## src/rtl/pc_sequencer_pkg.sv

```systemverilog
// Shared codes for the PC sequencer: next-PC source selects,
// FSM state encodings and the default datapath width.
package pc_sequencer_pkg;

  localparam int XLEN = 32;

  typedef enum logic [1:0] {
    PC_SEQ    = 2'd0,
    PC_BRANCH = 2'd1,
    PC_JAL    = 2'd2,
    PC_JALR   = 2'd3
  } pc_src_e;

  typedef enum logic [2:0] {
    ST_IDLE  = 3'd0,
    ST_FETCH = 3'd1,
    ST_EXEC  = 3'd2,
    ST_FLUSH = 3'd3,
    ST_TRAP  = 3'd4
  } state_e;

endpackage

```

## src/rtl/next_pc_calc.sv

```systemverilog
// Combinational redirect resolution: target address, whether the
// redirect is taken, and whether the target is word-misaligned.
module next_pc_calc #(
  parameter int XLEN = 32
) (
  input  logic [XLEN-1:0] i_pc,
  input  logic [1:0]      i_pc_src,
  input  logic            i_branch,
  input  logic [XLEN-1:0] i_imm,
  input  logic [XLEN-1:0] i_rs1,
  output logic [XLEN-1:0] o_target,
  output logic            o_taken,
  output logic            o_misaligned
);
  import pc_sequencer_pkg::*;

  pc_src_e         w_src;
  logic [XLEN-1:0] w_pc_rel;
  logic [XLEN-1:0] w_reg_rel;

  assign w_src     = pc_src_e'(i_pc_src);
  assign w_pc_rel  = i_pc + i_imm;
  assign w_reg_rel = i_rs1 + i_imm;

  always_comb begin
    o_taken  = 1'b0;
    o_target = w_pc_rel;
    unique case (w_src)
      PC_SEQ:    o_taken = 1'b0;
      PC_BRANCH: o_taken = i_branch;
      PC_JAL:    o_taken = 1'b1;
      PC_JALR: begin
        o_taken  = 1'b1;
        o_target = {w_reg_rel[XLEN-1:1], 1'b0};
      end
      default:   o_taken = 1'b0;
    endcase
  end

  assign o_misaligned = o_taken & (o_target[1:0] != 2'b00);

endmodule

```

## src/rtl/pc_sequencer.sv

```systemverilog
// PC register and fetch/execute sequencing FSM with post-redirect
// flush window and a sticky misaligned-target trap.
module pc_sequencer #(
  parameter int              XLEN         = 32,
  parameter logic [XLEN-1:0] RESET_VECTOR = '0,
  parameter int              FLUSH_CYCLES = 2
) (
  input  logic            clk,
  input  logic            reset,
  output logic            imem_req,
  input  logic            imem_ack,
  output logic            instr_valid,
  input  logic            stall,
  input  logic [1:0]      pc_src,
  input  logic            branch,
  input  logic [XLEN-1:0] imm,
  input  logic [XLEN-1:0] rs1,
  output logic [XLEN-1:0] pc,
  output logic [XLEN-1:0] pc_plus4,
  output logic            flush,
  output logic            trap,
  output logic [XLEN-1:0] trap_addr
);
  import pc_sequencer_pkg::*;

  // Counter holds remaining flush cycles minus one.
  localparam logic [3:0] FLUSH_LOAD =
    (FLUSH_CYCLES > 0) ? 4'(FLUSH_CYCLES - 1) : 4'd0;

  state_e          r_state;
  state_e          w_state_nx;
  logic [XLEN-1:0] r_pc;
  logic [XLEN-1:0] w_pc_nx;
  logic [XLEN-1:0] r_trap_addr;
  logic [XLEN-1:0] w_trap_addr_nx;
  logic [3:0]      r_cnt;
  logic [3:0]      w_cnt_nx;
  logic [XLEN-1:0] w_target;
  logic            w_taken;
  logic            w_misaligned;
  logic [XLEN-1:0] w_pc_plus4;

  assign w_pc_plus4 = r_pc + XLEN'(4);

  next_pc_calc #(.XLEN(XLEN)) u_calc (
    .i_pc         (r_pc),
    .i_pc_src     (pc_src),
    .i_branch     (branch),
    .i_imm        (imm),
    .i_rs1        (rs1),
    .o_target     (w_target),
    .o_taken      (w_taken),
    .o_misaligned (w_misaligned)
  );

  always_ff @(posedge clk or posedge reset) begin
    if (reset) begin
      r_state     <= ST_IDLE;
      r_pc        <= RESET_VECTOR;
      r_trap_addr <= '0;
      r_cnt       <= 4'd0;
    end else begin
      r_state     <= w_state_nx;
      r_pc        <= w_pc_nx;
      r_trap_addr <= w_trap_addr_nx;
      r_cnt       <= w_cnt_nx;
    end
  end

  always_comb begin
    w_state_nx     = r_state;
    w_pc_nx        = r_pc;
    w_trap_addr_nx = r_trap_addr;
    w_cnt_nx       = r_cnt;
    unique case (r_state)
      ST_IDLE:  w_state_nx = ST_FETCH;
      ST_FETCH: if (imem_ack) w_state_nx = ST_EXEC;
      ST_EXEC: begin
        if (!stall) begin
          if (!w_taken) begin
            w_pc_nx    = w_pc_plus4;
            w_state_nx = ST_FETCH;
          end else if (w_misaligned) begin
            w_trap_addr_nx = w_target;
            w_state_nx     = ST_TRAP;
          end else begin
            w_pc_nx = w_target;
            if (FLUSH_CYCLES > 0) begin
              w_state_nx = ST_FLUSH;
              w_cnt_nx   = FLUSH_LOAD;
            end else begin
              w_state_nx = ST_FETCH;
            end
          end
        end
      end
      ST_FLUSH: begin
        if (r_cnt == 4'd0) w_state_nx = ST_FETCH;
        else               w_cnt_nx   = r_cnt - 4'd1;
      end
      ST_TRAP:  w_state_nx = ST_TRAP;
      default:  w_state_nx = ST_IDLE;
    endcase
  end

  assign imem_req    = (r_state == ST_FETCH);
  assign instr_valid = (r_state == ST_EXEC);
  assign flush       = (r_state == ST_FLUSH);
  assign trap        = (r_state == ST_TRAP);
  assign trap_addr   = r_trap_addr;
  assign pc          = r_pc;
  assign pc_plus4    = w_pc_plus4;

endmodule

```

## config.mk

```make
export PLATFORM = ihp-sg13g2
export DESIGN_NAME = pc_sequencer
export DESIGN_NICKNAME = d
export VERILOG_FILES = /design/src/rtl/pc_sequencer_pkg.sv /design/src/rtl/next_pc_calc.sv /design/src/rtl/pc_sequencer.sv
export SDC_FILE = /design/constraint.sdc
export NUM_CORES = 1
export LEC_CHECK = 0
export BUFFER_PORTS_ARGS = -buffer_cell sg13g2_buf_2
export CAP_MARGIN = 20
export CORE_MARGIN = 25
export CORE_UTILIZATION = 59
export CTS_CLUSTER_DIAMETER = 200
export DETAILED_ROUTE_END_ITERATION = 10
export PLACE_DENSITY_LB_ADDON = 0.3
export SLEW_MARGIN = 20
export SYNTH_ARGS = -nofsm -noshare
export SYNTH_HDL_FRONTEND = slang
export SYNTH_SLANG_ARGS = --single-unit
```

## constraint.sdc

```tcl
create_clock -name clk -period 2.8 [get_ports clk]
set_clock_uncertainty 0.1 [all_clocks]
set_input_delay 0.56 -clock clk [delete_from_list [all_inputs] [get_ports clk]]
set_output_delay 0.56 -clock clk [all_outputs]
set_load 0.05 [all_outputs]
```

==> summary.md, run 1 <==
| Metric | Value |
|---|---|
| Core ar. | `approximately 23,000 sq um` |
| CP max FO | `4` |
| Tmin final | `2.88 ns` |
| Max-fanout violation count | `1` |
| Fin crit share | `1.03` |
| N_diodes | `0` |
| Status | `complete, but fails checks` |
| Worst-case clock buffer depth | `2` |
| I/O pins | `around 170` |
| Worst hold slack | `between 0.15 and 0.2 ns` |
| First-pass GRT wire length | `roughly 57,000 um` |
| Hold Path Depth | `1` |
| Fraction of layout cells with a size suffix above 1 | `0.160` |
| Failing checks | `fanout limit, setup timing` |
| Worst-skew pair later-pin latency | `around 0.30 ns` |
| Crit Path Class | `register to output port` |
| Sequential Power Share | `0.289` |
| Vias/cell | `around 6.3` |
| DR pass1 iterations | `5` |
| Gate count after technology mapping | `1,143` |
| Largest family of logic cells by synthesized area | `simple AND/OR/NAND/NOR gates` |
| Clock power frac | `0.158` |
| Clk slew on worst S/H paths | `~0.03 ns` |
| FF-to-FF path depth | `25` |
| Register area share after synthesis | `0.247` |
| Simple-Gate Fraction of Synth Area | `0.272` |
| Clock Sink Count | `about 70` |
| Initial antenna violation count | `0` |
| Fill cells | `roughly 1,200` |
| DRT iter0 DRCs | `between 600 and 700` |
| Final WL | `around 37,000 um` |
| Critical Path Source Type | `register` |
| Logic pwr share | `0.553` |
| Post-synthesis register bit count | `71` |
| Fin. Hold Viols | `0` |
| Cts hold-fix bufs | `0` |
| Wirelength per Cell | `about 26 um` |
| Post-route cell area | `between 15,000 and 20,000 sq um` |
| P per Cell Area | `~460 nW/um^2` |
| DP Area | `between 15,000 and 20,000 sq um` |
| Final setup fails | `3` |
| Metal2 wire length | `approximately 18,000 um` |
| P_int | `4.32 mW` |
| Post-synthesis mux area share | `0.0219` |
| Worst setup EP type | `output port` |
| Die W | `205 um` |
| CP required | `around 2.1 ns` |
| CTS tree | `done` |
| Cts bufs inserted | `17` |
| Most used DFF post-synth | `dfrbpq_1` |
| H-tree levels | `4` |
| Vias in the first global route | `~8,400` |
| Tap cells | `0` |
| Net Switching | `between 3 and 4 mW` |
| Worst rel slew slack | `0.818` |
| Post-synthesis xor/xnor area fraction | `0.127` |
| Layout Utilization | `0.725` |
| Non-Filler Instances | `roughly 1,400` |
| Detail Route Antenna Nets | `0` |
| Root buffer cell | `buf_8` |
| Max rail drop VDD | `about 15,000 uV` |
| Top area cells in the synthesized netlist | `dfrbpq_1, xnor2_1, o21ai_1` |
| Largest net degree at the start of global routing | `17` |
| Die Area | `~42,000 sq um` |
| Achievable Freq | `about 350 MHz` |
| Placer Congestion | `0.565` |
| Pre-CTS setup slack | `-0.158 ns` |
| Worst-Margin Slew | `0.455 ns` |
| RR Startpoint | `pc[2]` |
| Metal4 WL post-DR | `2330 um` |
| Max-slew violations | `0` |
| Cell count after placement | `roughly 1,300` |
| Critical path arrival | `between 2 and 2.5 ns` |
| Layout area overhead | `19.7%` |
| Via count | `a little under 9,000` |
| Count of input and output buffers | `170` |
| Max-cap viol count | `0` |
| Synth area leader | `dfrbpq_1` |
| Placed wire-length estimate | `between 20,000 and 30,000 um` |
| Metal3 WL | `roughly 17,000 um` |
| Worst Setup Slack, final | `-0.0791 ns` |
| Compound-gate portion of the synthesized area | `0.222` |
| Hold WC Path Type | `register to register` |
| Sw frac | `0.445` |
| All-layer global routing usage | `0.115` |
| Initial Util | `0.605` |
| GRT overflow | `0` |
| Reg2reg end | `pc[16]` |
| Reg-to-reg slack, setup | `-0.02 ns` |
| Die height | `approximately 200 um` |
| Post-synthesis area per instance | `12.3 sq um` |
| Worst min-delay path endpoint | `r_cnt[3]` |
| Nets | `1,479` |
| Synth Net Count | `1,214` |
| RSZ-0062 raised after global routing | `yes` |
| Critical hold path startpoint | `r_cnt[3]` |
| Synth warn | `1` |
| Yosys top cell area share | `0.247` |
| Unique masters post-synth | `36` |
| # DRC | `0` |
| Leakage | `approximately 510 nW` |
| Core Rows | `40` |
| Post-synthesis cell area | `~14,000 sq um` |
-- state kept, by name, summed over array words and instances, names as in the netlist --
register   cells
r_cnt          4
r_state        3
trap_addr     32
pc            32
-- worst max-delay path: stages, from the launching register on --
cell      delay, ns
dfrbpq_1       0.18
nand3_1        0.14
nor2_2         0.10
nand3_1        0.12
buf_1          0.11
nor2_2         0.07
and4_1         0.18
and3_2         0.18
nand2_2        0.08
nor2_2         0.09
and3_1         0.17
and2_2         0.13
and2_2         0.11
xor2_1         0.13
buf_8          0.12
-- final cells by class --
cell class	instances	area, sq um	share of cell area
multi-input combinational	881	9100	0.539
clock inverter	9	49.0	0.00290
timing repair buffer	373	3150	0.187
sequential	71	3480	0.206
inverter	64	350	0.0207
clock buffer	17	749	0.0444
-- routing by layer --
metal | share of wire | global-route usage | vias up
Metal1 | - | - | 4509
Metal2 | 0.49 | 0.281 | 4043
Metal3 | 0.45 | 0.184 | 386
Metal4 | 0.062 | 0.00451 | 7
Metal5 | 0.00072 | 0 | -
-- power groups by stage --
stage / Combinational (mW) / Clock [mW] / Sequential [mW]
after floorplan: 2.55 / 0 / 2.81
after global placement: 4.11 / 0 / 2.24
after detailed placement: 4.16 / 0 / 2.25
after CTS: 4.22 / 1.24 / 2.24
after global routing: 4.63 / 1.29 / 2.28
final: 4.31 / 1.23 / 2.25
-- synth_stat cells, drive strengths merged, types with 10 or more instances --
cell type and n:
buf 127, and2 27, dfrbpq 71, or2 18
nand3 30, o21ai 145, a21oi 69, nand2 112
xnor2 101, and4 10, nor4 16, nor3 49
a21o 34, nand4 16, a221oi 24, xor2 22
a22oi 38, nor2 89, nand2b 17, inv 64
and3 17, mux2 17
-- metrics by stage --
step | setup TNS (ns) | total power [mW]
finish | -0.163 | 7.79
global route | -1.08 | 8.20
CTS | -0.000602 | 7.69
detailed placement | -1.29 | 6.41
global placement | -0.633 | 6.34
floorplan | -0.547 | 5.37
-- timing repair --
| item | in CTS | in global routing |
|---|---|---|
| setup buffers | 19 | 36 |
| cloned | 0 | 0 |
| resized for setup | 10 | 23 |
| endpoints found under the hold margin | 0 | 0 |
| pin swaps | 4 | 14 |
| setup endpoints to repair | 7 | 18 |
-- cell usage in the layout (no fill, tap or decap), drive strengths merged --
| cell | count |
|---|---|
| and4 | 10 |
| and3 | 17 |
| a22oi | 38 |
| nand4 | 16 |
| inv | 73 |
| xor2 | 22 |
| mux2 | 17 |
| nand3 | 30 |
| and2 | 27 |
| nand3b | 8 |
| or2 | 18 |
| o21ai | 145 |
| a21o | 34 |
| a21oi | 69 |
| buf | 390 |
| nor2b | 9 |
| nand2 | 112 |
| dfrbpq | 71 |
| xnor2 | 101 |
| nor4 | 16 |
| or4 | 5 |
| or3 | 8 |
| nand2b | 17 |
| nor3 | 49 |
| nor2 | 89 |
| a221oi | 24 |
-- cell families after synthesis --
kind of cell,count (synthesis)
and+or+nand+nor,431
AOI/OAI and AO/OA,310
buffers and inverters,191
xor gates and xnor gates,123
DFF,71
muxes,17
-- how the worst max path moves through the flow --
stage,startpoint,cells past startpoint,slack [ns],to
final,pc[2],14,-0.08,pc_plus4[30]
after global routing,pc[3],14,-0.22,pc_plus4[30]
after CTS,pc[4],13,-0.0006,pc_plus4[30]
after detailed placement,rs1[8],14,-0.16,pc[31]
after global placement,rs1[8],14,-0.13,pc[31]
after floorplan,pc[2],15,-0.19,pc_plus4[30]
Power figures use the tool's default switching activity.
==> run 2: changes to the inputs <==
--- a/config.mk
+++ b/config.mk
@@ -6,13 +6,15 @@
 export NUM_CORES = 1
 export LEC_CHECK = 0
 export BUFFER_PORTS_ARGS = -buffer_cell sg13g2_buf_2
-export CAP_MARGIN = 20
+export CAP_MARGIN = 25
 export CORE_MARGIN = 25
 export CORE_UTILIZATION = 59
+export CTS_BUF_LIST = sg13g2_buf_2 sg13g2_buf_4 sg13g2_buf_8
 export CTS_CLUSTER_DIAMETER = 200
 export DETAILED_ROUTE_END_ITERATION = 10
 export PLACE_DENSITY_LB_ADDON = 0.3
 export SLEW_MARGIN = 20
 export SYNTH_ARGS = -nofsm -noshare
 export SYNTH_HDL_FRONTEND = slang
+export SYNTH_HIERARCHICAL = 1
 export SYNTH_SLANG_ARGS = --single-unit
==> run 2 against run 1 <==
The flow still finishes with violations (fanout limit, setup timing). Cell count fell by 1.2%. Via count fell by 2.5%. Total power fell by 4.1%. Largest power group unchanged. Sequential power rose by 2%. Die area fell by 4.3%. Non-clock buffer count rose by 76. Utilization rose by 4.4 points. Clock power fell by 38%.
==> summary.md, run 2 <==
| Metric | Value |
|---|---|
| Failing checks | `fanout limit, setup timing` |
| Largest net degree at the start of global routing | `17` |
| Top area cells in the synthesized netlist | `dfrbpq_1, xnor2_1, o21ai_1` |
| Fin crit share | `1.05` |
| Core ar. | `~22,000 sq um` |
| Hold Path Depth | `1` |
| GRT overflow | `0` |
| DP Area | `between 15,000 and 20,000 sq um` |
| Initial Util | `0.603` |
| Most frequent cell after synthesis | `o21ai_1` |
| RSZ-0062 raised after global routing | `yes` |
| Max-slew violations | `0` |
| Reg-to-reg slack, setup | `~0.13 ns` |
| Worst-skew pair later-pin latency | `around 0.23 ns` |
| Clock power frac | `0.101` |
| Most frequent cells in the layout | `buf_1, buf_2, o21ai_1, xnor2_1, nor2_1` |
| Clock Sink Count | `just over 70` |
| Core Rows | `39` |
| Sw frac | `0.456` |
| Die Area | `approximately 40,000 sq um` |
| Wirelength per Cell | `approximately 25 um` |
| Layout area overhead | `27.5%` |
| Max rail drop VDD | `around 7600 uV` |
| Count of input and output buffers | `170` |
| Reg2reg end | `pc[31]` |
| Sequential Power Share | `0.307` |
| Most used DFF post-synth | `dfrbpq_1` |
| Worst Setup Slack, final | `-0.127 ns` |
| Logic pwr share | `0.592` |
| Crit path buf inv count | `19` |
| Worst path max stage delay | `0.14 ns` |
| CP required | `roughly 2.8 ns` |
| Cell family with most CP delay | `buffers and inverters` |
| Layout Utilization | `0.769` |
| Worst-Margin Slew | `roughly 0.34 ns` |
| DR pass1 iterations | `5` |
| CP max FO | `5` |
| Achievable Freq | `342 MHz` |
| Clk slew on worst S/H paths | `roughly 0.030 ns` |
| Net Switching | `3.41 mW` |
| Post-synthesis cell area | `~13,000 sq um` |
| DRT iter0 DRCs | `a little over 700` |
| RR Startpoint | `pc[17]` |
| Fin. Hold Viols | `0` |
| Commonest cells post-synth | `o21ai_1, xnor2_1, nor2_1` |
| Final setup fails | `16` |
| Crit Path Class | `input pin to register` |
| Tap cells | `0` |
| Register area share after synthesis | `0.261` |
| Yosys top cell area share | `0.261` |
| Gate count after technology mapping | `between 1,000 and 1,500` |
| Most common cell after layout, fill and taps aside | `buf_1` |
| Max-cap viol count | `0` |
| Unique masters post-synth | `39` |
| H-tree levels | `4` |
| Leakage | `approximately 430 nW` |
| Cts bufs inserted | `17` |
| Tmin final | `between 2 and 3 ns` |
| Vias in the first global route | `about 8,100` |
| Critical path arrival | `2.93 ns` |
| Root buffer cell | `buf_8` |
| P_int | `just over 4 mW` |
| Hold WC Path Type | `register to register` |
| I/O pins | `171` |
| Worst setup EP type | `register` |
| Overall power | `7.47 mW` |
| Placer Congestion | `between 0.5 and 0.6` |
| Slowest cell on crit path | `nand4_1` |
| Setup tns final | `-0.888 ns` |
| Synth area leader | `dfrbpq_1` |
| P per Cell Area | `approximately 440 nW/um^2` |
| Fraction of layout cells with a size suffix above 1 | `0.192` |
| Synth Net Count | `between 1,000 and 1,500` |
| Post-synthesis area per instance | `about 13 sq um` |
| Fill cells | `about 1,000` |
| Critical Path Source Type | `input pin` |
| Max-fanout violation count | `1` |
| Die W | `approximately 200 um` |
| First-pass GRT wire length | `between 50,000 and 60,000 um` |
| Critical hold path startpoint | `trap_addr[16]` |
| # DRC | `0` |
| Die height | `around 200 um` |
| Final WL | `~35,000 um` |
| Post-route cell area | `~17,000 sq um` |
| Initial antenna violation count | `0` |
| Worst-case clock buffer depth | `2` |
| Placed wire-length estimate | `27,600 um` |
| Post-synthesis register bit count | `just over 70` |
| N_diodes | `0` |
| CP most frequent cell | `buf_1` |
| FF-to-FF path depth | `17` |
| Worst rel slew slack | `0.865` |
| Via count | `about 8,700` |
| Status | `complete, but fails checks` |
| Synth warn | `4` |
| Worst hold slack | `roughly 0.22 ns` |
| CTS tree | `done` |
| Worst min-delay path endpoint | `trap_addr[16]` |
| Nets | `around 1,500` |
| All-layer global routing usage | `0.111` |
| Vias/cell | `around 6.2` |
| Detail Route Antenna Nets | `0` |
run 2: changes by cell type after synthesis, sizes merged, moves of 10 or more:
cell and delta:
nor3 -19, and3 -11, o21ai -35, buf -43, a21oi +10, nand3 +18
mux2 +24, nand2 -37, and2 -11, xnor2 -17
run 2: worst max path at each step:
| stage | cells after the start | startpoint | to | slack (ns) |
|---|---|---|---|---|
| after global routing | 30 | rs1[3] | pc[7] | -0.31 |
| after CTS | 20 | rs1[9] | pc[30] | -0.09 |
| final | 30 | rs1[3] | pc[7] | -0.13 |
| after global placement | 18 | imm[0] | pc[31] | -0.28 |
| after detailed placement | 17 | imm[10] | pc[31] | -0.43 |
| after floorplan | 18 | imm[0] | pc[31] | 0.008 |
run 2: kinds of logic after synthesis:
| family | Yosys count | share of synthesized area |
|---|---|---|
| AND/OR/NAND/NOR | 369 | 0.256 |
| AO/OA/AOI/OAI | 273 | 0.208 |
| buffers and inverters | 142 | 0.0979 |
| XOR/XNOR | 111 | 0.121 |
| flip-flops | 71 | 0.261 |
| multiplexers | 41 | 0.0559 |
run 2: final cells by class:
class                           count  area, sq um  share of cell area
Sequential cell                    71         3480               0.205
Clock buffer                       17          401              0.0236
Inverter                           58          354              0.0208
Multi-Input combinational cell    794         8680               0.511
Clock inverter                      9         49.0             0.00289
Timing Repair Buffer              449         4010               0.236
run 2: per-layer routing:
layer | GRT usage | wire length (um) | vias to the layer above
Metal5 | 0 | 13 | -
Metal4 | 0.00426 | 2180 | 4
Metal3 | 0.181 | 15700 | 385
Metal2 | 0.267 | 17500 | 3995
Metal1 | - | - | 4337
run 2: timing repair:
item                       CTS  global route
setup buffers               17            46
hold buffers                 0             0
setup endpoints to repair   10            32
resized for setup           11            48
pin swaps                   25            71
run 2: metrics by stage:
stage                     worst slack [ns]  cells
after global routing                -0.313   1398
final                               -0.127   1398
after detailed placement            -0.426   1317
after global placement              -0.280   1317
after CTS                          -0.0856   1360
after floorplan                    0.00755   1007
run 2: power by group through the flow:
| stage | registers, mW | clock network (mW) | logic [mW] |
|---|---|---|---|
| 2_1_floorplan | 2.92 | 0 | 2.44 |
| 3_3_place_gp | 2.28 | 0 | 4.15 |
| 3_5_place_dp | 2.29 | 0 | 4.23 |
| 4_1_cts | 2.28 | 0.762 | 4.28 |
| 5_1_grt | 2.33 | 0.805 | 4.76 |
| 6_report | 2.29 | 0.757 | 4.42 |
==> run 3: changes to the inputs <==
--- a/config.mk
+++ b/config.mk
@@ -6,9 +6,9 @@
 export NUM_CORES = 1
 export LEC_CHECK = 0
 export BUFFER_PORTS_ARGS = -buffer_cell sg13g2_buf_2
-export CAP_MARGIN = 25
+export CAP_MARGIN = 20
 export CORE_MARGIN = 25
-export CORE_UTILIZATION = 59
+export CORE_UTILIZATION = 45
 export CTS_BUF_LIST = sg13g2_buf_2 sg13g2_buf_4 sg13g2_buf_8
 export CTS_CLUSTER_DIAMETER = 200
 export DETAILED_ROUTE_END_ITERATION = 10
==> run 3 against run 2 <==
Clock power up 2%. The flow still finishes with violations (fanout limit, setup timing). Critical path depth down 11. Largest cell class unchanged. Non-clock buffer count up 15. Total power up 0.17%. Flip-flop and latch count unchanged. First-iteration DRC count down 24%.
==> summary.md, run 3 (synthesis gave the netlist of run 2 again) <==
| Metric | Value |
|---|---|
| Non-Filler Instances | `1,413` |
| Via count | `around 8,500` |
| Max-cap viol count | `0` |
| Fin. Hold Viols | `0` |
| Fill cells | `around 1,700` |
| CTS tree | `done` |
| DR pass1 iterations | `5` |
| RSZ-0062 raised after global routing | `yes` |
| H-tree levels | `4` |
| Fraction of layout cells with a size suffix above 1 | `0.187` |
| Hold Path Depth | `2` |
| I/O pins | `171` |
| Hold WC Path Type | `register to register` |
| Root buffer cell | `buf_8` |
| Achievable Freq | `~350 MHz` |
| Die W | `roughly 220 um` |
| First-pass GRT wire length | `about 54,000 um` |
| Initial Util | `0.457` |
| Die height | `roughly 220 um` |
| Cts bufs inserted | `17` |
| CP required | `2.82 ns` |
| # DRC | `0` |
| FF-to-FF path depth | `18` |
| Vias in the first global route | `just over 8,000` |
| Detail Route Antenna Nets | `0` |
| Tap cells | `0` |
| All-layer global routing usage | `0.0947` |
| Core Rows | `45` |
| Clock Sink Count | `71` |
| Worst setup EP type | `register` |
| Critical Path Source Type | `input pin` |
| Nets | `between 1,000 and 1,500` |
| Worst-case clock buffer depth | `2` |
| Worst-Margin Slew | `approximately 0.31 ns` |
| GRT overflow | `0` |
| Placer Congestion | `between 0.5 and 0.6` |
| N_diodes | `0` |
| Final setup fails | `11` |
| Max-fanout violation count | `1` |
| Max-slew violations | `0` |
| Crit Path Class | `input pin to register` |
| CP max FO | `6` |
| Tmin final | `2.89 ns` |
| Most common cell after layout, fill and taps aside | `buf_1` |
| Worst Setup Slack, final | `-0.0928 ns` |
| Placed wire-length estimate | `~29,000 um` |
| Wirelength per Cell | `approximately 26 um` |
| Post-route cell area | `17,100 sq um` |
| Cell count after placement | `~1,300` |
| Most frequent cells in the layout | `buf_1, buf_2, o21ai_1, xnor2_1, nor2_1` |
| DP Area | `between 15,000 and 20,000 sq um` |
| Failing checks | `fanout limit, setup timing` |
| Layout area overhead | `28.4%` |
| Layout Utilization | `0.586` |
| Vias/cell | `about 6.0` |
| Status | `complete, but fails checks` |
| Clk slew on worst S/H paths | `around 0.030 ns` |
| Critical path arrival | `2.91 ns` |
| Initial antenna violation count | `0` |
| Worst-skew pair later-pin latency | `roughly 0.24 ns` |
| Max rail drop VDD | `around 8100 uV` |
| DRT iter0 DRCs | `547` |
| Overall power | `~7.5 mW` |
| Leakage | `848 nW` |
| Worst rel slew slack | `0.875` |
| Die Area | `49,300 sq um` |
| Count of input and output buffers | `between 150 and 200` |
| Final WL | `about 36,000 um` |
| P per Cell Area | `around 440 nW/um^2` |
| Core ar. | `a little under 30,000 sq um` |
| Fin crit share | `1.03` |
| Largest net degree at the start of global routing | `17` |
[run 3: cell type report]
| class | count | area [sq um] | area share |
|---|---|---|---|
| clock inverter | 9 | 49.0 | 0.00287 |
| multi-input combinational | 794 | 8650 | 0.506 |
| inverter | 58 | 348 | 0.0204 |
| timing repair buffer | 464 | 4160 | 0.244 |
| clock buffer | 17 | 401 | 0.0235 |
| sequential | 71 | 3480 | 0.203 |
[run 3: through the flow]
step | hold WS [ns] | worst slack [ns] | TNS, ns
2_1_floorplan | 0.178 | 0.00755 | 0
3_3_place_gp | 0.201 | -0.354 | -5.09
3_5_place_dp | 0.205 | -0.440 | -6.60
4_1_cts | 0.214 | -0.0896 | -0.342
5_1_grt | 0.227 | -0.283 | -3.77
6_report | 0.215 | -0.0928 | -0.569
[run 3: timing repair]
action | in CTS | in global routing
resized for setup | 16 | 51
pin swaps | 43 | 76
endpoints found under the hold margin | 0 | 0
setup buffers | 24 | 42
endpoints found under the setup margin | 10 | 36
hold buffers | 0 | 0
[run 3: worst paths after layout]
kind	endpoint	slack, ns	from
setup / recovery	pc[30]	-0.09	imm[2]
hold / removal	r_cnt[3]	0.21	r_cnt[3]
setup reg to reg	pc[30]	0.06	pc[2]
hold reg to reg	r_cnt[3]	0.21	r_cnt[3]
max in group asynchronous	pc[11]	1.41	reset
min in group asynchronous	trap_addr[26]	0.65	reset
[run 3: power by group]
part / switching, mW / internal [mW]
clock network: 0.320 / 0.451
logic: 2.80 / 1.65
registers: 0.277 / 1.98
[run 3: routing by layer]
layer,routed length [um],part of all wire,vias up,track usage
Metal1,-,-,4369,-
Metal2,18100,0.50,3900,0.225
Metal3,16500,0.46,266,0.158
Metal4,1510,0.042,5,0.00325
Metal5,63,0.0017,-,0
[run 3: worst max-delay path: stages]
cell and delay (ns):
buf_2 0.08, or2_2 0.14, a221oi_1 0.25, or3_1 0.15
nand4_1 0.16, buf_1 0.12, a21oi_2 0.11, and3_2 0.19
a221oi_1 0.09, nand3b_1 0.16, a21oi_2 0.13, o21ai_1 0.09
a22oi_1 0.14, buf_1 0.11, xnor2_1 0.06, o21ai_1 0.10
xnor2_1 0.12, nand3_1 0.10, nand3_1 0.05
